### config.mk
export PLATFORM = ihp-sg13g2
export DESIGN_NAME = pbus_xbar
export DESIGN_NICKNAME = d
export VERILOG_FILES = /design/src/rtl/pbus_xbar_pkg.sv /design/src/rtl/pbus_addr_dec.sv /design/src/rtl/pbus_xbar.sv
export SDC_FILE = /design/constraint.sdc
export NUM_CORES = 1
export LEC_CHECK = 0
export BUFFER_PORTS_ARGS = -buffer_cell sg13g2_buf_2
export CORE_ASPECT_RATIO = 0.7
export CORE_MARGIN = 25
export CORE_UTILIZATION = 45
export DETAILED_ROUTE_END_ITERATION = 7
export PLACE_DENSITY = 0.83
export SLEW_MARGIN = 20
export SYNTH_ARGS = -nofsm -noshare
export SYNTH_HDL_FRONTEND = slang
export SYNTH_SLANG_ARGS = --single-unit
### constraint.sdc
create_clock -name clk -period 2.1 [get_ports clk]
set_clock_uncertainty 0.2 [all_clocks]
set_input_delay 0.21 -clock clk [delete_from_list [all_inputs] [get_ports clk]]
set_output_delay 0.21 -clock clk [all_outputs]
set_load 0.02 [all_outputs]
### src/rtl/pbus_xbar_pkg.sv
// Shared constants, types and helpers for the peripheral bus crossbar.
// Bus geometry, default slave map and fault classification codes.
package pbus_xbar_pkg;

    localparam int XLEN        = 32;
    localparam int BUS_WIDTH   = 32;
    localparam int BUS_ACC_CNT = 4;
    localparam int ACC_W       = $clog2(BUS_ACC_CNT);
    localparam int PBUS_SPAN_W = 6;

    localparam logic [XLEN-1:0] EIC_BASE  = 32'h1000_0000;
    localparam logic [XLEN-1:0] UART_BASE = 32'h1000_0100;
    localparam logic [XLEN-1:0] GPIO_BASE = 32'h1000_0200;
    localparam logic [XLEN-1:0] TMR_BASE  = 32'h1000_0300;
    localparam logic [XLEN-1:0] RST_BASE  = 32'h1000_0400;

    localparam int EIC_SIZE  = 256;
    localparam int UART_SIZE = 256;
    localparam int GPIO_SIZE = 256;
    localparam int TMR_SIZE  = 256;
    localparam int RST_SIZE  = 256;

    localparam logic [5*XLEN-1:0] PBUS_BASE_VEC = {
        RST_BASE, TMR_BASE, GPIO_BASE, UART_BASE, EIC_BASE
    };

    localparam logic [5*PBUS_SPAN_W-1:0] PBUS_SPAN_VEC = {
        PBUS_SPAN_W'($clog2(RST_SIZE)),
        PBUS_SPAN_W'($clog2(TMR_SIZE)),
        PBUS_SPAN_W'($clog2(GPIO_SIZE)),
        PBUS_SPAN_W'($clog2(UART_SIZE)),
        PBUS_SPAN_W'($clog2(EIC_SIZE))
    };

    typedef enum logic [1:0] {
        PBUS_FAULT_NONE      = 2'd0,
        PBUS_FAULT_UNMAPPED  = 2'd1,
        PBUS_FAULT_COLLISION = 2'd2,
        PBUS_FAULT_TIMEOUT   = 2'd3
    } pbus_fault_e;

    typedef enum logic {
        ST_IDLE = 1'b0,
        ST_BUSY = 1'b1
    } pbus_state_e;

    // True when addr falls inside the 2^span byte region starting at base.
    function automatic logic pbus_region_hit(
        input logic [XLEN-1:0]        addr,
        input logic [XLEN-1:0]        base,
        input logic [PBUS_SPAN_W-1:0] span
    );
        logic [XLEN-1:0] mask;
        mask = (XLEN'(1) << span) - XLEN'(1);
        return (addr & ~mask) == base;
    endfunction

endpackage

### src/rtl/pbus_addr_dec.sv
// Combinational address decoder for peripheral bus connectors.
// Lowest-indexed matching region wins when regions overlap.
module pbus_addr_dec
    import pbus_xbar_pkg::*;
#(
    parameter int                               SLAVE_CNT = 5,
    parameter logic [SLAVE_CNT*XLEN-1:0]        BASE_VEC  = PBUS_BASE_VEC,
    parameter logic [SLAVE_CNT*PBUS_SPAN_W-1:0] SPAN_VEC  = PBUS_SPAN_VEC,
    parameter int                               IDX_W     = 3
) (
    input  logic [XLEN-1:0]      addr_i,
    output logic [SLAVE_CNT-1:0] sel_o,
    output logic                 hit_o,
    output logic [IDX_W-1:0]     idx_o
);

    logic [SLAVE_CNT-1:0] match;

    // Raw per-region match, possibly several bits set.
    always_comb begin
        match = '0;
        for (int i = 0; i < SLAVE_CNT; i++) begin
            match[i] = pbus_region_hit(
                addr_i,
                BASE_VEC[i*XLEN +: XLEN],
                SPAN_VEC[i*PBUS_SPAN_W +: PBUS_SPAN_W]
            );
        end
    end

    // Priority pick: scanning downwards leaves the lowest match in place.
    always_comb begin
        sel_o = '0;
        idx_o = '0;
        for (int i = SLAVE_CNT - 1; i >= 0; i--) begin
            if (match[i]) begin
                sel_o    = '0;
                sel_o[i] = 1'b1;
                idx_o    = IDX_W'(i);
            end
        end
    end

    assign hit_o = |match;

endmodule

### src/rtl/pbus_xbar.sv
// Single-master peripheral bus crossbar with one outstanding transaction,
// per-transaction timeout, halt/abandon and classified fault reporting.
module pbus_xbar
    import pbus_xbar_pkg::*;
#(
    parameter int                               SLAVE_CNT = 5,
    parameter logic [SLAVE_CNT*XLEN-1:0]        BASE_VEC  = PBUS_BASE_VEC,
    parameter logic [SLAVE_CNT*PBUS_SPAN_W-1:0] SPAN_VEC  = PBUS_SPAN_VEC,
    parameter int                               TIMEOUT   = 64,
    parameter int                               TO_W      = $clog2(TIMEOUT + 1)
) (
    input  logic                           clk,
    input  logic                           rstn,
    input  logic                           m_req,
    input  logic [XLEN-1:0]                m_addr,
    input  logic                           m_w_rb,
    input  logic [ACC_W-1:0]               m_acc,
    input  logic [BUS_WIDTH-1:0]           m_wdata,
    output logic                           m_resp,
    output logic [BUS_WIDTH-1:0]           m_rdata,
    output logic [SLAVE_CNT-1:0]           s_req,
    output logic [SLAVE_CNT*XLEN-1:0]      s_addr,
    output logic [SLAVE_CNT-1:0]           s_w_rb,
    output logic [SLAVE_CNT*ACC_W-1:0]     s_acc,
    output logic [SLAVE_CNT*BUS_WIDTH-1:0] s_wdata,
    input  logic [SLAVE_CNT-1:0]           s_resp,
    input  logic [SLAVE_CNT*BUS_WIDTH-1:0] s_rdata,
    output logic                           bus_fault,
    output logic [1:0]                     fault_code,
    input  logic                           bus_halt,
    output logic                           busy
);

    localparam int IDX_W = (SLAVE_CNT > 1) ? $clog2(SLAVE_CNT) : 1;

    pbus_state_e          state_q, state_d;
    logic [IDX_W-1:0]     idx_q, idx_d;
    logic [TO_W-1:0]      cnt_q, cnt_d;
    logic [BUS_WIDTH-1:0] rdata_q, rdata_d;

    logic [SLAVE_CNT-1:0] hit_sel;
    logic                 hit;
    logic [IDX_W-1:0]     hit_idx;

    logic                 hit_resp;
    logic [BUS_WIDTH-1:0] hit_rdata;
    logic                 own_resp;
    logic [BUS_WIDTH-1:0] own_rdata;
    logic                 to_expire;

    pbus_addr_dec #(
        .SLAVE_CNT (SLAVE_CNT),
        .BASE_VEC  (BASE_VEC),
        .SPAN_VEC  (SPAN_VEC),
        .IDX_W     (IDX_W)
    ) u_dec (
        .addr_i (m_addr),
        .sel_o  (hit_sel),
        .hit_o  (hit),
        .idx_o  (hit_idx)
    );

    // Master fields are broadcast; only s_req is steered.
    assign s_addr  = {SLAVE_CNT{m_addr}};
    assign s_w_rb  = {SLAVE_CNT{m_w_rb}};
    assign s_acc   = {SLAVE_CNT{m_acc}};
    assign s_wdata = {SLAVE_CNT{m_wdata}};

    assign hit_resp  = s_resp[hit_idx];
    assign hit_rdata = s_rdata[hit_idx*BUS_WIDTH +: BUS_WIDTH];
    assign own_resp  = s_resp[idx_q];
    assign own_rdata = s_rdata[idx_q*BUS_WIDTH +: BUS_WIDTH];
    assign to_expire = (cnt_q == TO_W'(TIMEOUT - 1));

    assign busy = (state_q == ST_BUSY);

    // State and transaction bookkeeping registers.
    always_ff @(posedge clk or negedge rstn) begin
        if (!rstn) begin
            state_q <= ST_IDLE;
            idx_q   <= '0;
            cnt_q   <= '0;
            rdata_q <= '0;
        end else begin
            state_q <= state_d;
            idx_q   <= idx_d;
            cnt_q   <= cnt_d;
            rdata_q <= rdata_d;
        end
    end

    // Next-state: launch, complete, time out or abandon on halt.
    always_comb begin
        state_d = state_q;
        idx_d   = idx_q;
        cnt_d   = cnt_q;
        rdata_d = rdata_q;
        unique case (state_q)
            ST_IDLE: begin
                if (m_req && !bus_halt && hit) begin
                    if (hit_resp) begin
                        rdata_d = hit_rdata;
                    end else begin
                        state_d = ST_BUSY;
                        idx_d   = hit_idx;
                        cnt_d   = '0;
                    end
                end
            end
            ST_BUSY: begin
                if (bus_halt) begin
                    state_d = ST_IDLE;
                    cnt_d   = '0;
                end else if (own_resp) begin
                    rdata_d = own_rdata;
                    state_d = ST_IDLE;
                end else if (to_expire) begin
                    state_d = ST_IDLE;
                end else begin
                    cnt_d = cnt_q + TO_W'(1);
                end
            end
            default: begin
                state_d = ST_IDLE;
            end
        endcase
    end

    // Outputs: steering, master response and fault classification.
    always_comb begin
        s_req      = '0;
        m_resp     = 1'b0;
        m_rdata    = rdata_q;
        bus_fault  = 1'b0;
        fault_code = PBUS_FAULT_NONE;
        unique case (state_q)
            ST_IDLE: begin
                if (m_req && !bus_halt) begin
                    if (hit) begin
                        s_req = hit_sel;
                        if (hit_resp) begin
                            m_resp  = 1'b1;
                            m_rdata = hit_rdata;
                        end
                    end else begin
                        bus_fault  = 1'b1;
                        fault_code = PBUS_FAULT_UNMAPPED;
                    end
                end
            end
            ST_BUSY: begin
                if (!bus_halt) begin
                    if (own_resp) begin
                        m_resp  = 1'b1;
                        m_rdata = own_rdata;
                    end else if (to_expire) begin
                        m_resp     = 1'b1;
                        m_rdata    = '0;
                        bus_fault  = 1'b1;
                        fault_code = PBUS_FAULT_TIMEOUT;
                    end
                    // A colliding request outranks a same-cycle timeout.
                    if (m_req) begin
                        bus_fault  = 1'b1;
                        fault_code = PBUS_FAULT_COLLISION;
                    end
                end
            end
            default: begin
                s_req = '0;
            end
        endcase
    end

endmodule

### ihp-sg13g2_excerpts/config.mk
# From ihp-sg13g2/config.mk (excerpt)
# The design's config.mk overrides what is set with ?=.
export DONT_USE_CELLS += \
sg13g2_lgcp_1 \
sg13g2_sighold \
sg13g2_slgcp_1 \
sg13g2_dfrbp_2
export CORE_MARGIN ?= 17.5
export PLACE_DENSITY ?= 0.65
export MIN_ROUTING_LAYER    ?= Metal2
export MAX_ROUTING_LAYER    ?= Metal5
### ihp-sg13g2_excerpts/tech.lef
# From ihp-sg13g2/lef/sg13g2_tech.lef (excerpt)
LAYER Metal1
  TYPE ROUTING ;
  DIRECTION HORIZONTAL ;
  PITCH 0.42 ;
  WIDTH 0.16 ;
END Metal1
LAYER Metal2
  TYPE ROUTING ;
  DIRECTION VERTICAL ;
  PITCH 0.48 ;
  WIDTH 0.20 ;
END Metal2
LAYER Metal3
  TYPE ROUTING ;
  DIRECTION HORIZONTAL ;
  PITCH 0.42 ;
  WIDTH 0.20 ;
END Metal3
LAYER Metal4
  TYPE ROUTING ;
  DIRECTION VERTICAL ;
  PITCH 0.48 ;
  WIDTH 0.20 ;
END Metal4
LAYER Metal5
  TYPE ROUTING ;
  DIRECTION HORIZONTAL ;
  PITCH 0.42 ;
  WIDTH 0.20 ;
END Metal5
# From ihp-sg13g2/lef/sg13g2_stdcell.lef (excerpt)
SITE CoreSite
  CLASS CORE ;
  SIZE 0.48 BY 3.78 ;
END CoreSite
### ihp-sg13g2_excerpts/setRC.tcl
# From ihp-sg13g2/setRC.tcl (excerpt)
# Resistance in kohm and capacitance in pF, per um of wire. Final timing uses extracted values instead.
set_layer_rc -layer Metal2 -resistance 2.53519E-03 -capacitance 1.69121E-04
set_layer_rc -layer Metal3 -resistance 1.54329E-03 -capacitance 1.82832E-04
set_layer_rc -layer Metal4 -resistance 6.31424E-04 -capacitance 1.66454E-04
set_layer_rc -layer Metal5 -resistance 6.84051E-04 -capacitance 8.57431E-05
set_wire_rc -signal -resistance 2.07259E-03 -capacitance 1.73072E-04
set_wire_rc -clock -resistance 2.48603E-03 -capacitance 1.44812E-04
### ihp-sg13g2_excerpts/cells.lib
/* Parts of the Liberty data used for synthesis and timing (excerpt, values as in the source).
   Cells: for some kinds of gate, the type with the most instances after synthesis (run 1). It also
   covers part of the worst setup path after layout (run 1). Delay tables are given for some arcs of
   that path. Further tables are examples, with their first few index points only. Other cells,
   attributes and tables are omitted. */
/* ihp-sg13g2/lib/sg13g2_stdcell_typ_1p20V_25C.lib */
library (sg13g2_stdcell_typ_1p20V_25C) {
  delay_model : table_lookup;
  capacitive_load_unit (1,pf);
  leakage_power_unit : "1pW";
  time_unit : "1ns";
  voltage_unit : "1V";
  nom_temperature : 25;
  nom_voltage : 1.2;
  operating_conditions (sg13g2_stdcell_typ_1p20V_25C) {
    process : 1;
    temperature : 25;
    voltage : 1.2;
  }
  power_lut_template (POWER_7x7ds1) {
    variable_1 : input_transition_time;
    variable_2 : total_output_net_capacitance;
  }
  lu_table_template (TIMING_DELAY_7x7ds1) {
    variable_1 : input_net_transition;
    variable_2 : total_output_net_capacitance;
  }
  cell (sg13g2_a21oi_1) {
    area : 9.072;
    cell_leakage_power : 114.477;
    pin (Y) {
      direction : "output";
      function : "!((A1*A2)+B1)";
    }
    pin (A1) {
      direction : "input";
      capacitance : 0.00301392;
    }
    pin (A2) {
      direction : "input";
      capacitance : 0.00304949;
    }
    pin (B1) {
      direction : "input";
      capacitance : 0.00287829;
    }
  }
  cell (sg13g2_buf_1) {
    area : 7.2576;
    cell_leakage_power : 110.317;
    pin (X) {
      direction : "output";
      function : "A";
      internal_power () {
        related_pin : "A";
        rise_power (POWER_7x7ds1) {
          index_1 ("0.0186, 0.0966");
          index_2 ("0.001, 0.0234, 0.039");
          values ( \
            "0.00571442, 0.00612442, 0.00611389", \
            "0.00544305, 0.00577911, 0.00585591" \
          );
        }
      }
    }
    pin (A) {
      direction : "input";
      capacitance : 0.00226339;
    }
  }
  cell (sg13g2_buf_16) {
    area : 45.36;
    pin (X) {
      direction : "output";
      function : "A";
      timing () {
        related_pin : "A";
        timing_sense : positive_unate;
        timing_type : combinational;
        cell_fall (TIMING_DELAY_7x7ds1) {
          index_1 ("0.0186, 0.0966, 0.174, 0.3294, 0.6408, 1.263, 2.5074");
          index_2 ("0.001, 0.3744, 0.624, 1.0368, 1.728, 2.88, 4.8");
          values ( \
            "0.0631229, 0.12956, 0.165312, 0.223308, 0.320019, 0.480939, 0.749005", \
            "0.100157, 0.167888, 0.203552, 0.261638, 0.358405, 0.519348, 0.78702", \
            "0.124746, 0.194519, 0.230303, 0.288416, 0.385101, 0.546034, 0.813954", \
            "0.160312, 0.234926, 0.270804, 0.328902, 0.425571, 0.586231, 0.854067", \
            "0.208986, 0.292811, 0.329244, 0.386726, 0.482565, 0.643289, 0.910704", \
            "0.26891, 0.367907, 0.406347, 0.464199, 0.560185, 0.719694, 0.985989", \
            "0.346639, 0.465055, 0.50836, 0.569306, 0.66554, 0.826143, 1.0922" \
          );
        }
      }
    }
    pin (A) {
      direction : "input";
      capacitance : 0.0170499;
    }
  }
  cell (sg13g2_nand2_1) {
    area : 7.2576;
    cell_leakage_power : 81.2456;
    pin (Y) {
      direction : "output";
      function : "!(A*B)";
    }
    pin (A) {
      direction : "input";
      capacitance : 0.00288593;
    }
    pin (B) {
      direction : "input";
      capacitance : 0.00297812;
    }
  }
  cell (sg13g2_nand3_1) {
    area : 9.072;
    pin (Y) {
      direction : "output";
      function : "!(A*B*C)";
      timing () {
        related_pin : "A";
        timing_sense : negative_unate;
        timing_type : combinational;
        cell_fall (TIMING_DELAY_7x7ds1) {
          index_1 ("0.0186, 0.0966, 0.174, 0.3294, 0.6408, 1.263, 2.5074");
          index_2 ("0.001, 0.0234, 0.039, 0.0648, 0.108, 0.18, 0.3");
          values ( \
            "0.0439296, 0.180243, 0.273306, 0.426913, 0.684112, 1.11264, 1.82685", \
            "0.0694206, 0.217081, 0.310674, 0.464647, 0.722055, 1.15111, 1.86538", \
            "0.0856332, 0.252329, 0.347774, 0.502035, 0.759518, 1.18809, 1.90242", \
            "0.108146, 0.311207, 0.416124, 0.575859, 0.834069, 1.2623, 1.97746", \
            "0.140848, 0.401689, 0.527262, 0.708536, 0.98259, 1.41476, 2.12781", \
            "0.187646, 0.531913, 0.692326, 0.915855, 1.23504, 1.70455, 2.43509", \
            "0.254861, 0.712685, 0.926169, 1.21319, 1.61689, 2.17871, 2.99382" \
          );
        }
      }
    }
    pin (A) {
      direction : "input";
      capacitance : 0.00287977;
    }
    pin (B) {
      direction : "input";
      capacitance : 0.00300949;
    }
    pin (C) {
      direction : "input";
      capacitance : 0.00297917;
    }
  }
  cell (sg13g2_nor2_1) {
    area : 7.2576;
    cell_leakage_power : 82.9235;
    pin (Y) {
      direction : "output";
      function : "!(A+B)";
    }
    pin (A) {
      direction : "input";
      capacitance : 0.00304068;
    }
    pin (B) {
      direction : "input";
      capacitance : 0.00291906;
    }
  }
  cell (sg13g2_o21ai_1) {
    area : 9.072;
    cell_leakage_power : 126.64;
    pin (Y) {
      direction : "output";
      function : "!((A1+A2)*B1)";
      internal_power () {
        related_pin : "B1";
        rise_power (POWER_7x7ds1) {
          index_1 ("0.0186, 0.0966");
          index_2 ("0.001, 0.0234");
          values ( \
            "0.00172614, 0.00224959", \
            "0.00156982, 0.00200902" \
          );
        }
      }
    }
    pin (A1) {
      direction : "input";
      capacitance : 0.00337155;
    }
    pin (A2) {
      direction : "input";
      capacitance : 0.0033406;
    }
    pin (B1) {
      direction : "input";
      capacitance : 0.00320963;
    }
  }
  cell (sg13g2_or3_1) {
    area : 12.7008;
    pin (X) {
      direction : "output";
      function : "(A+B+C)";
      timing () {
        related_pin : "B";
        timing_sense : positive_unate;
        timing_type : combinational;
        cell_fall (TIMING_DELAY_7x7ds1) {
          index_1 ("0.0186, 0.0966, 0.174, 0.3294, 0.6408, 1.263, 2.5074");
          index_2 ("0.001, 0.0234, 0.039, 0.0648, 0.108, 0.18, 0.3");
          values ( \
            "0.128107, 0.203094, 0.240933, 0.300179, 0.396809, 0.556906, 0.823261", \
            "0.156272, 0.231527, 0.269774, 0.328907, 0.425563, 0.585704, 0.852069", \
            "0.177169, 0.254006, 0.292505, 0.351961, 0.448708, 0.608977, 0.87564", \
            "0.209146, 0.28931, 0.328312, 0.388304, 0.485781, 0.645965, 0.91237", \
            "0.253286, 0.340232, 0.380473, 0.440705, 0.538595, 0.699444, 0.966367", \
            "0.31122, 0.411361, 0.453286, 0.516435, 0.613602, 0.774322, 1.04102", \
            "0.38955, 0.50993, 0.557556, 0.623937, 0.725409, 0.886033, 1.15326" \
          );
        }
      }
    }
    pin (A) {
      direction : "input";
      capacitance : 0.00259423;
    }
    pin (B) {
      direction : "input";
      capacitance : 0.00252763;
    }
    pin (C) {
      direction : "input";
      capacitance : 0.00240308;
    }
  }
}
After elaboration in Yosys (flattened, before gate mapping)
Cells that the tools add are included.
{ "word_totals": {"reg_bits": 43, "input_bits": 236, "output_inout_bits": 377, "wordCells": 90} }
{ "op_classes": {"add_sub_neg": 1, "order_cmp": 2, "eq_ne": 12, "shift": 2, "n_mux": 60, "bitwise_logic": 2, "reduce_logical": 7} }
{ "ops": {"columns": ["cell", "count"], "rows": [
  ["160-bit by 9-bit indexed part select with 32-bit output", 2],
  ["32-bit 2-to-1 mux", 9],
  ["32-bit one-hot mux with 2 select lines", 2],
  ["24-bit by 21-bit equality test with 1-bit output (second input constant)", 5],
  ["5-bit 2-to-1 mux", 8],
  ["7-bit 2-to-1 mux", 5],
  ["1-bit 2-to-1 mux", 20],
  ["3-bit 2-to-1 mux", 5],
  ["7-bit one-hot mux with 2 select lines", 1],
  ["3-bit by 4-bit less-than comparator with 1-bit output (second input constant)", 2],
  ["2-bit 2-to-1 mux", 4],
  ["7-bit by 1-bit adder with 7-bit output (second input constant)", 1],
  ["7-bit by 6-bit equality test with 1-bit output (second input constant)", 1],
  ["1-bit binary-select mux with 3-bit select", 2],
  ["2-bit inequality test (second input constant)", 3],
  ["3-bit inequality test (second input constant)", 2],
  ["1-bit one-hot mux with 2 select lines", 3],
  ["3-bit AND reduction", 2],
  ["5-bit OR reduction", 1],
  ["2-bit one-hot mux with 2 select lines", 1],
  ["4-bit AND reduction", 1],
  ["1-bit logical AND", 2],
  ["2-bit by 1-bit inequality test with 1-bit output (second input constant)", 1],
  ["1-bit inverter", 2],
  ["1-bit zero test", 1]
]} }

Longest topological paths before layout
Gate-level depths: netlist (run 1).
{ "logic_depth": {"depth_word": 12, "mapped_depth": 11, "mapped_depth_nobuf": 7} }

Cells and area by module
From an unflattened synthesis (run 1), not the netlist that was laid out.
{ "hier_totals": {"cells_unflattened": 1293, "hier_area_um2": 14169.4} }
{ "by_module_without_submodules": {"columns": ["module", "n_inst", "cells_each", "area_per_inst_um2", "seq_area_each_um2"], "rows": [
  ["pbus_xbar", 1, 1262, 13850.1, 2106.5],
  ["pbus_addr_dec", 1, 31, 319.3, 0.0]
]} }

Worst setup path before layout (run 1)
No wires, ideal clock.
{ "synth_path": {"path_type": "input to output", "startpoint": "in m_addr[26]", "endpoint": "out m_rdata[14]", "arrival_ns": 1.572, "t_required_ns": 1.690, "path_slack_ns": 0.118, "cell_stages": 8, "path_buffers": 1, "path_cell_list": "or4_1 > nor4_2 > nand4_1 > a21oi_1 > or3_1 > buf_4 > nand2_2 > o21ai_1"} }
{ "synth_between": {"elab_chain_cells": 12, "word_cells_on_any_way": 18, "classes_between": "eq/ne (5); shift (1); mux (11); reduce/logical (1)"} }
{ "synth_rtl": {"columns": ["element", "line", "text"], "rows": [
  ["start: declaration", "pbus_xbar.sv:15", "input logic [XLEN-1:0] m_addr,"],
  ["parallel branches: the longest is 9 deep, another holds 160-bit by 9-bit indexed part select with 32-bit output", null, null],
  ["32-bit 2-to-1 mux *", "pbus_xbar.sv:139", "if (hit) begin"],
  ["32-bit 2-to-1 mux *", "pbus_xbar.sv:138", "if (m_req && !bus_halt) begin"],
  ["32-bit one-hot mux with 2 select lines *", "pbus_xbar.sv:136", "unique case (state_q)"],
  ["end: declaration", "pbus_xbar.sv:20", "output logic [BUS_WIDTH-1:0] m_rdata,"]
]} }
Mark *: on every way between the ends. The select of a mux whose other input is x is not followed.

Worst setup path in the final report (run 1)
{ "layout_path": {"startpoint": "in m_addr[31]", "endpoint": "out m_rdata[20]"} }
The elaborated chain is that of the path after synthesis.

Cells and area after synthesis (run 1), for the excerpt's cell types
{ "synth_cells_by_type": {"columns": ["cell_type", "count", "area_um2"], "rows": [
  ["buf_1", 401, 2910.3],
  ["o21ai_1", 81, 734.8],
  ["nand2_1", 81, 587.9],
  ["a21oi_1", 79, 716.7],
  ["nor2_1", 72, 522.5],
  ["nand3_1", 57, 517.1],
  ["or3_1", 2, 25.4],
  ["types not in the excerpt (24)", 465, 7486.8],
  ["all cells", 1238, 13501.5]
]} }

Slew, load and delay along the final worst setup path (run 1)
Loads are pin plus wire capacitance. Wire resistance can move a delay away from a plain table lookup.
{ "layout_path_start": {"path_type": "input to output", "port_arrival_ns": 0.2100} }
{ "layout_arcs": {"columns": ["cell_type", "pins", "edge_in_out", "input_wire_delay_ns", "in_slew_ns", "fanout", "output_load_pF", "cell_delay_ns"], "rows": [
  ["buf_16", "A to X", "fall to fall", 0.0006, 0.0012, 3, 0.0111, 0.0567],
  ["or2_2", "A to X", "fall to fall", 0.0001, 0.0175, 4, 0.0247, 0.1602],
  ["nor4_2", "C to Y", "fall to rise", 0.0007, 0.0644, 1, 0.0122, 0.1730],
  ["buf_2", "A to X", "rise to rise", 0.0002, 0.1612, 3, 0.0114, 0.1301],
  ["buf_1", "A to X", "rise to rise", 0.0001, 0.0396, 1, 0.0056, 0.0720],
  ["and4_1", "B to X", "rise to rise", 0.0000, 0.0324, 2, 0.0107, 0.1687],
  ["nand2b_1", "B to Y", "rise to fall", 0.0002, 0.0687, 3, 0.0147, 0.1154],
  ["or3_1", "B to X", "fall to fall", 0.0001, 0.0988, 3, 0.0174, 0.2119],
  ["buf_2", "A to X", "fall to fall", 0.0003, 0.0789, 1, 0.0097, 0.1010],
  ["buf_8", "A to X", "fall to fall", 0.0001, 0.0293, 6, 0.0412, 0.0820],
  ["buf_1", "A to X", "fall to fall", 0.0010, 0.0302, 4, 0.0168, 0.0966],
  ["nand3_1", "C to Y", "fall to rise", 0.0002, 0.0603, 1, 0.0036, 0.0560],
  ["nand3_1", "A to Y", "rise to fall", 0.0000, 0.0421, 1, 0.0089, 0.1010],
  ["buf_2", "A to X", "fall to fall", 0.0002, 0.0964, 1, 0.0303, 0.1367]
]} }
{ "layout_path_end": {"arrival_ns": 1.8762, "t_required_ns": 1.6900, "path_slack_ns": -0.1862} }

==> results.cfg, run 1 <==
[outcome]
violations = setup timing
run_status = finished, violations left

[clock_network]
path_clk_slew_ns = 0.03
cts_tree = done
clock_sinks = 43
cts_max_path_buffers = 2
hold_buffers = 0
cts_root_buf = buf_8
clk_latency_ns = 0.18
htreeDepth = 3
cts-buffers-inserted = 9

[die]
die_x_microns = 257
rows = 37
die-area_sq_um = 50100
chipHeight_microns = 195
n_tap_cell = 0
start_util_pct = 46.8
io_pins = 613
core_sq_um = 28900

[sta]
layout_min_cycle_time_ns = 2.29
max_slew_margin_pct = 85.1
finalMaxSlewViolations = 0
setup_viol = 32
tightest_slew_ns = 0.373
holdWs_ns = 0.0316
drv_fanout = 0
rsz0062_at_grt = true
final-hold-violation-count = 0
timing.final.crit_share_pct = 109
timing.fmax_ghz = 0.437
layout_setup_ws_ns = -0.186
tns_ns = -3.78

[pwr]
swShare_pct = 26.2
p_comb_share_pct = 30.2
clkPwrFrac_pct = 23.4
internal-power_mw = 1.76
switchingPower_mw = 0.626
p_leak_nw = 856
ir_worst_vdd_v = 0.00245
powerDensity_nw_per_um2 = 139
total_power_mw = 2.38
seq_power_share_pct = 46.4

[route]
vias_per_cell = 6.51
dr.first_iter.drc_count = 1029
routedWlPerCell_microns = 37.8
routed_wl_microns = 56400
wl_metal4_microns = 3450
via_count = 9714
drc = 0
metal2Wirelength_microns = 25600
metal3_length_microns = 26400
top_layer_used = Metal5
ant_nets = 0
firstDrtPassIters = 5

[synth]
syn_area_sq_um = 13500
syn_inst = 1238
synth_seq_area_share_pct = 15.6
synthDistinctLibCells = 31
syn_nets = 1474
yosys_register_bits = 43
ys_warn_count = 1
avgSynthCellArea_sq_um = 10.9

[grt]
grt_max_degree = 9
grt_pass1_vias = 9864
grt-ovfl-total = 0
globalRouteTotalUtil_pct = 14.0
grt_pass1_wl_microns = 77800
antenna_found_initial = 0

[finish]
layout_common_cells = 409 x buf_2, 203 x buf_1, 81 x o21ai_1
final_common_cell = buf_2
drive_gt1_share_pct = 33.2
fillers = 1619
stdcell_area_sq_um = 17100
diodes = 0
final_nets = 1726
synthToLayoutAreaGrowth_pct = 26.7
final_cells = 1493

[critical_path]
cp_data_arrival_time_ns = 1.88
r2r_cells = 11
crit_required_ns = 1.69
worst_path_largest_cell_delay_ns = 0.21
reg2reg_slack_ns = 0.24
r2r_end = rdata_q[0]$_DFFE_PN0P_
cp_cell_sequence = buf_16 -> or2_2 -> nor4_2 -> buf_2 -> buf_1 -> and4_1 -> nand2b_1 -> or3_1 -> buf_2 -> buf_8 -> buf_1 -> nand3_1 -> nand3_1 -> buf_2
critPathMostFrequentCell = buf_2
path_depth = 14
crit_buf_inv = 7
cp-end-kind = output pin
reg2reg_from = idx_q[0]$_DFFE_PN0P_
slowest_stage = or3_1
start_kind = input pin
critPathMaxFanout = 6
critical_path_class = in -> out
path_delay_family = simple AND/OR/NAND/NOR gates

[flow_run]
drv_cap = 0

[placed_design]
gp_congestion = 0.642
dp_hpwl_microns = 48500
dp_cells = 1437
dpl_cell_area_sq_um = 16000
port_buffers = 354

[min_path]
min_path_type = in -> async
synthesized netlist by cell type, drive strengths merged:
cell    number  area (sq um)
a21oi       79           717
inv         48           261
buf        422          3120
o21ai       81           735
nand2b      30           278
nor3         9          96.2
mux4        23           876
nor2b        4          36.3
or4          4          58.1
dfrbpq      43          2110
nand3       57           517
nand3b       1          12.7
and4         6          87.1
nand4       12           131
and3         4          50.8
or2         26           236
a21o        25           318
nand2       82           599
or3          2          25.4
mux2        51           925
a221oi      43           624
a22oi       33           358
nor4        14           207
and2        67           608
nor2        72           523
cell type report:
cell class                      instances  area (sq um)  area share, %
Sequential cell                        43          2110           12.3
Multi-Input combinational cell        725          8120           47.4
Inverter                               48           261           1.53
Timing Repair Buffer                  663          6380           37.3
Clock buffer                            9           212           1.24
Clock inverter                          5          27.2          0.159
power groups by stage:
stage,Combinational (mW),Sequential (mW),Clock (mW)
finish,0.719,1.11,0.559
global route,0.759,1.11,0.593
CTS,0.691,1.11,0.562
detailed placement,0.669,1.12,0
global placement,0.650,1.12,0
floorplan,0.523,1.12,0
how the worst max path moves through the flow:
stage               start                      to
4_1_cts        m_addr[20]             m_rdata[26]
5_1_grt        m_addr[17]             m_rdata[20]
3_5_place_dp   m_addr[30]             m_rdata[30]
2_1_floorplan  m_addr[26]             m_rdata[14]
6_report       m_addr[31]             m_rdata[20]
3_3_place_gp   m_addr[19]  rdata_q[3]$_DFFE_PN0P_
metrics by stage:
step	setup WS, ns	util (%)
5_1_grt	-0.263	59.3
3_3_place_gp	-0.117	55.3
6_report	-0.186	59.3
4_1_cts	-0.0825	57.8
3_5_place_dp	-0.156	55.3
2_1_floorplan	0.118	-
routing by layer:
layer / GRT usage, % / up-vias
Metal1: - / 4485
Metal2: 30.4 / 4606
Metal3: 24.2 / 567
Metal4: 1.07 / 56
Metal5: 0.790 / -
kinds of logic after synthesis:
group	after synthesis	share of synthesized area, %
compound gates	261	20.4
simple gates	390	25.7
buf+inv	470	25.0
flops	43	15.6
mux	74	13.3
sequential cells by signal (all words and copies together) (netlist names):
register	count
cnt_q	7
rdata_q	32
idx_q	3
busy	1
worst register-to-register path: stages (launching register included):
cell,delay (ns)
dfrbpq_2,0.21
mux4_1,0.25
a22oi_1,0.15
buf_1,0.15
inv_1,0.06
nand2_1,0.07
buf_8,0.10
buf_2,0.13
buf_1,0.18
or2_1,0.12
o21ai_1,0.06
a21oi_1,0.07
repair_timing:
action | in CTS | in global routing
pin swaps | 56 | 39
setup endpoints to repair | 33 | 53
setup buffers | 21 | 25
gates resized for setup | 50 | 33
No activity file was read; power rests on OpenSTA's default activity.
==> run 2: changes to the inputs <==
--- a/config.mk
+++ b/config.mk
@@ -5,10 +5,12 @@
 export SDC_FILE = /design/constraint.sdc
 export NUM_CORES = 1
 export LEC_CHECK = 0
-export BUFFER_PORTS_ARGS = -buffer_cell sg13g2_buf_2
+export BUFFER_PORTS_ARGS = -buffer_cell sg13g2_buf_1
+export CAP_MARGIN = 15
 export CORE_ASPECT_RATIO = 0.7
 export CORE_MARGIN = 25
 export CORE_UTILIZATION = 45
+export CTS_BUF_LIST = sg13g2_buf_16
 export DETAILED_ROUTE_END_ITERATION = 7
 export PLACE_DENSITY = 0.83
 export SLEW_MARGIN = 20
==> run 2 against run 1 <==
  * Sequential share of layout area increased by 0.26 points
  * Total power increased by 13%
  * Core utilization decreased by 1.3 points
  * The flow still finishes with violations (setup timing)
  * Largest cell class unchanged
  * Global-route usage increased by 0.19 points
  * Worst setup slack improved by 0.012 ns
  * Via count increased by 1.9%
  * Clock power increased by 66%
  * Worst hold slack improved by 0.046 ns
==> results.cfg, run 2 (synthesis gave the netlist of run 1 again) <==
[critical_path]
path_delay_family = buffers and inverters
start_kind = input pin
crit_buf_inv = 7
path_depth = 14
r2r_cells = 11
critical_path_class = in -> out
critPathMaxFanout = 4
cp_cell_sequence = buf_16 -> nor4_2 -> buf_2 -> buf_1 -> nand3_1 -> nor4_2 -> buf_2 -> a21oi_2 -> buf_2 -> nor3_2 -> buf_2 -> a221oi_1 -> o21ai_1 -> buf_2
reg2reg_from = idx_q[0]$_DFFE_PN0P_
reg2reg_slack_ns = 0.09
critPathMostFrequentCell = buf_2
slowest_stage = nor4_2
r2r_end = rdata_q[23]$_DFFE_PN0P_
crit_required_ns = 1.69
worst_path_largest_cell_delay_ns = 0.19
cp-end-kind = output pin
cp_data_arrival_time_ns = 1.86

[finish]
largest_reg_flops = 32
layout_common_cells = 490 x buf_1, 87 x buf_2, 81 x o21ai_1
multiInputGateArea_sq_um = 8180
final_common_cell = buf_1
fillers = 1547
drive_gt1_share_pct = 13.5
final_nets = 1696
top_regs = rdata_q: 32 flops, cnt_q: 7 flops, idx_q: 3 flops
synthToLayoutAreaGrowth_pct = 23.9
seqCellArea_sq_um = 2110
diodes = 0
largest_register = rdata_q

[sta]
layout_setup_ws_ns = -0.174
final-hold-violation-count = 0
rsz0062_at_grt = true
timing.fmax_ghz = 0.440
setup_viol = 36
drv_fanout = 0
finalMaxSlewViolations = 0
holdWs_ns = 0.0774
layout_min_cycle_time_ns = 2.27
max_slew_margin_pct = 83.8
timing.final.crit_share_pct = 108
tightest_slew_ns = 0.407

[clock_network]
cts_root_buf = buf_16
cts_tree = done
clk_latency_ns = 0.16
cts-buffers-inserted = 9
hold_buffers = 0
htreeDepth = 3
cts_max_path_buffers = 2
clock_sinks = 43
path_clk_slew_ns = 0.02

[min_path]
min_delay_path_depth = 2
worstHoldStart = cnt_q[6]$_DFFE_PN0P_
min_path_type = reg -> reg
min_to = cnt_q[6]$_DFFE_PN0P_

[die]
core_sq_um = 28900
chipHeight_microns = 195
die-area_sq_um = 50100
io_pins = 613
die_x_microns = 257
rows = 37
start_util_pct = 46.8
n_tap_cell = 0

[grt]
grt-ovfl-total = 0
grt_max_degree = 9
grt_pass1_wl_microns = 78900
globalRouteTotalUtil_pct = 14.2
grt_pass1_vias = 9834
antenna_found_initial = 0

[pwr]
ir_worst_vdd_v = 0.00392
powerDensity_nw_per_um2 = 161
p_leak_nw = 886

[placed_design]
dp_hpwl_microns = 48000
gp_congestion = 0.639
preCtsSetupSlack_ns = -0.150
port_buffers = 354

[flow_run]
drv_cap = 0

[route]
dr.first_iter.drc_count = 1112
ant_nets = 0
via_count = 9903
drc = 0
routed_wl_microns = 57000
routedWlPerCell_microns = 39.0
firstDrtPassIters = 5
vias_per_cell = 6.77

[outcome]
violations = setup timing
run_status = finished, violations left
[run 2: power by group]
part | switching (mW) | internal, mW
clock network | 0.296 | 0.630
logic | 0.386 | 0.265
registers | 0.000758 | 1.11
[run 2: final cells by class]
| type | count | area share (%) |
|---|---|---|
| clock buffer | 9 | 2.44 |
| clock inverter | 5 | 0.163 |
| inverter | 48 | 1.56 |
| multi-input combinational | 725 | 48.9 |
| sequential | 43 | 12.6 |
| timing repair buffer | 633 | 34.3 |
[run 2: metal layers]
metal	vias up	routed length (microns)	share of wire (%)	global-route usage, %
Metal1	4433	-	-	-
Metal5	-	1110	1.9	0.699
Metal4	79	5200	9.1	1.79
Metal2	4656	24300	43	30.7
Metal3	735	26400	46	24.2
[run 2: what timing repair did]
| action | in CTS | in global routing |
|---|---|---|
| endpoints found under the setup margin | 32 | 71 |
| pin swaps | 50 | 32 |
| gates resized for setup | 80 | 47 |
| setup buffers | 34 | 6 |
[run 2: worst reg2reg max path: stages, from the launching register on]
cell	delay, ns
dfrbpq_1	0.22
mux4_1	0.28
a22oi_1	0.17
buf_1	0.14
inv_1	0.05
nand2_1	0.11
buf_8	0.11
buf_2	0.11
buf_1	0.18
or2_1	0.14
o21ai_1	0.07
a21oi_1	0.09
[run 2: how the worst max path moves through the flow]
stage / from / slack, ns / end
floorplan: m_addr[26] / 0.12 / m_rdata[14]
global placement: m_addr[26] / -0.09 / rdata_q[3]$_DFFE_PN0P_
detailed placement: m_addr[26] / -0.15 / m_rdata[26]
CTS: m_addr[26] / -0.06 / m_rdata[2]
global route: m_addr[16] / -0.24 / m_rdata[26]
finish: m_addr[16] / -0.17 / m_rdata[8]
[run 2: stage by stage]
stage	utilization, %	instance area [sq um]	total power [mW]	instances	setup TNS, ns
floorplan	-	13500	1.64	1238	0
global placement	53.1	15300	1.70	1412	-3.90
detailed placement	53.1	15300	1.72	1412	-7.45
CTS	56.6	16400	2.65	1458	-0.737
global route	58.0	16700	2.75	1463	-8.09
finish	58.0	16700	2.69	1463	-3.50
==> run 3: changes to the inputs <==
--- a/config.mk
+++ b/config.mk
@@ -9,11 +9,13 @@
 export CAP_MARGIN = 15
 export CORE_ASPECT_RATIO = 0.7
 export CORE_MARGIN = 25
-export CORE_UTILIZATION = 45
+export CORE_UTILIZATION = 46
 export CTS_BUF_LIST = sg13g2_buf_16
 export DETAILED_ROUTE_END_ITERATION = 7
-export PLACE_DENSITY = 0.83
+export MAX_ROUTING_LAYER = Metal4
+export PLACE_DENSITY = 0.84
 export SLEW_MARGIN = 20
 export SYNTH_ARGS = -nofsm -noshare
 export SYNTH_HDL_FRONTEND = slang
+export SYNTH_HIERARCHICAL = 1
 export SYNTH_SLANG_ARGS = --single-unit
==> run 3 against run 2 <==
  * The flow still finishes with violations (setup timing)
  * Final cell count grew 2.6%
  * Flip-flop and latch count is the same
  * First-iteration DRC count shrank 19%
  * Wire length shrank 8.6%
  * Combinational power shrank 23%
  * Clock power shrank 1%
  * Highest routed layer is now Metal4
==> results.cfg, run 3 <==
[outcome]
run_status = finished, violations left
violations = setup timing

[critical_path]
crit_required_ns = 1.69
r2r_cells = 12
critical_path_class = in -> out
slowest_stage = nor4_2
critPathMaxFanout = 3
crit_buf_inv = 4
cp_cell_sequence = buf_8 -> nor4_2 -> nand2_2 -> nor4_2 -> buf_2 -> mux2_1 -> buf_2 -> a22oi_1 -> mux2_1 -> a221oi_1 -> o21ai_1 -> buf_2
reg2reg_slack_ns = 0.08
r2r_end = rdata_q[30]$_DFFE_PN0P_
critPathMostFrequentCell = buf_2
cp_data_arrival_time_ns = 2.02
reg2reg_from = idx_q[0]$_DFFE_PN0P_
worst_path_largest_cell_delay_ns = 0.22
start_kind = input pin
path_delay_family = compound AO/OA/AOI/OAI gates
cp-end-kind = output pin

[die]
start_util_pct = 47.1
core_sq_um = 30100
rows = 38
die_x_microns = 260
die-area_sq_um = 51100
io_pins = 613
n_tap_cell = 0
chipHeight_microns = 197

[sta]
timing.final.crit_share_pct = 116
layout_setup_ws_ns = -0.329
final-hold-violation-count = 0
tightest_slew_ns = 0.339
tns_ns = -7.91
drv_fanout = 0
setup_viol = 40
timing.fmax_ghz = 0.412
finalMaxSlewViolations = 0
max_slew_margin_pct = 86.5
rsz0062_at_grt = true
layout_min_cycle_time_ns = 2.43

[placed_design]
gp_congestion = 0.841
dp_cells = 1451
dp_hpwl_microns = 44400
port_buffers = 354

[grt]
antenna_found_initial = 0
grt-ovfl-total = 0
grt_pass1_wl_microns = 74500
grt_max_degree = 9
grt_pass1_vias = 9608
globalRouteTotalUtil_pct = 17.6

[clock_network]
path_clk_slew_ns = 0.02
cts_max_path_buffers = 2
cts_tree = done
htreeDepth = 3
clk_latency_ns = 0.17
cts-buffers-inserted = 9
clock_sinks = 43
hold_buffers = 0
cts_root_buf = buf_16

[synth]
avgSynthCellArea_sq_um = 11.0
synth.most_common_cell = buf_1
synth_top_flop_cell = dfrbpq_1
yosysTopAreaCell = buf_1
yosys.area.top_type_share_pct = 19.7
ys_warn_count = 4
synth_area_leaders = buf_1 20%, dfrbpq_1 15%, mux2_1 11%, a221oi_1 6.5%, nand2_1 6.4%
syn_inst = 1293
syn_nets = 1529
yosys_register_bits = 43
syn_area_sq_um = 14200
synth_seq_area_share_pct = 14.9
synthDistinctLibCells = 34
synthTopCellsByCount = 385 x buf_1, 124 x nand2_1, 86 x mux2_1, 71 x nand3_1, 63 x a221oi_1

[finish]
final_common_cell = buf_1
top_regs = rdata_q: 32 flops, cnt_q: 7 flops, idx_q: 3 flops
largest_reg_flops = 32
largest_register = rdata_q
synthToLayoutAreaGrowth_pct = 21.1
final_nets = 1734
drive_gt1_share_pct = 13.2
layout_common_cells = 487 x buf_1, 117 x nand2_1, 86 x mux2_1
diodes = 0
fillers = 1664
final_cells = 1501

[pwr]
ir_worst_vdd_v = 0.00340
p_leak_nw = 939
powerDensity_nw_per_um2 = 146

[route]
drc = 0
routed_wl_microns = 52100
routedWlPerCell_microns = 34.7
ant_nets = 0
vias_per_cell = 6.43
via_count = 9645
firstDrtPassIters = 5
dr.first_iter.drc_count = 905

[min_path]
min_path_type = in -> async

[flow_run]
drv_cap = 0
-- run 3: changes by cell type in the layout (fill, tap and decap cells not counted), moves of 27 or more --
| cell | change |
|---|---|
| nand4_1 | +32 |
| nor2_1 | -31 |
| mux2_1 | +35 |
| nand2b_1 | +27 |
| o21ai_1 | -56 |
| nand3b_1 | +40 |
| a21oi_1 | -35 |
| or3_1 | +28 |
| nand2_1 | +51 |
-- run 3: timing repair --
item,4_1_cts,5_1_grt
endpoints found under the setup margin,56,80
resized for setup,120,39
setup buffers,35,13
pin swaps,45,38
-- run 3: how the worst max path moves through the flow --
stage | from | endpoint | slack, ns | cells past startpoint
after global placement | m_addr[29] | m_rdata[25] | -0.35 | 13
after floorplan | m_addr[20] | m_rdata[11] | 0.05 | 11
after global routing | m_addr[20] | m_rdata[5] | -0.47 | 13
after detailed placement | m_addr[29] | m_rdata[7] | -0.43 | 13
after CTS | m_addr[18] | m_rdata[30] | -0.29 | 12
final | m_addr[29] | m_rdata[30] | -0.33 | 12
-- run 3: kinds of logic (layout without fill, tap and decap cells) --
group                  count (synthesis)  after routing  share of synthesized area [%]
AOI/OAI and AO/OA                    171            171                           13.9
buffers and inverters                484            692                           26.5
DFF                                   43             43                           14.9
and+or+nand+nor                      509            509                           33.7
muxes                                 86             86                           11.0
-- run 3: layer usage --
metal	vias to the layer above	part of all wire (%)	global-route usage, %	wire (microns)
Metal5	-	0	-	0
Metal4	0	5.1	0.582	2630
Metal3	448	53	24.0	27600
Metal2	4651	42	26.4	21900
Metal1	4546	-	-	-
-- run 3: where the power goes --
group | internal [mW] | total (mW) | switching [mW]
sequential | 1.10 | 1.10 | 0.00000413
combinational | 0.215 | 0.500 | 0.285
clock | 0.629 | 0.914 | 0.284
-- run 3: area by class of cell --
cell class	instances	area [sq um]	area share (%)
clock buffers	9	408	2.38
clock inverters	5	27.2	0.159
inverters	45	250	1.46
multi-input cells	766	8440	49.2
flip-flops and latches	43	2110	12.3
repair buffers	633	5930	34.5
-- run 3: worst register-to-register path, stage by stage (launching register included) --
cell	delay, ns
dfrbpq_1	0.31
mux2_1	0.26
a22oi_1	0.17
a21oi_2	0.19
a221oi_1	0.25
buf_1	0.12
buf_1	0.06
buf_1	0.06
buf_1	0.06
buf_1	0.06
buf_1	0.06
buf_1	0.07
nand2_1	0.05
-- run 3: stage by stage --
stage	hold slack, ns	util (%)	instance area [sq um]	total power, mW	setup slack, ns
after floorplan	0.0544	-	14200	1.58	0.0516
after global placement	0.0741	51.6	15500	1.55	-0.354
after detailed placement	0.0828	51.6	15500	1.56	-0.431
after CTS	0.0677	56.2	16900	2.51	-0.293
after global routing	0.0828	57.1	17200	2.59	-0.471
final	0.0829	57.1	17200	2.51	-0.329
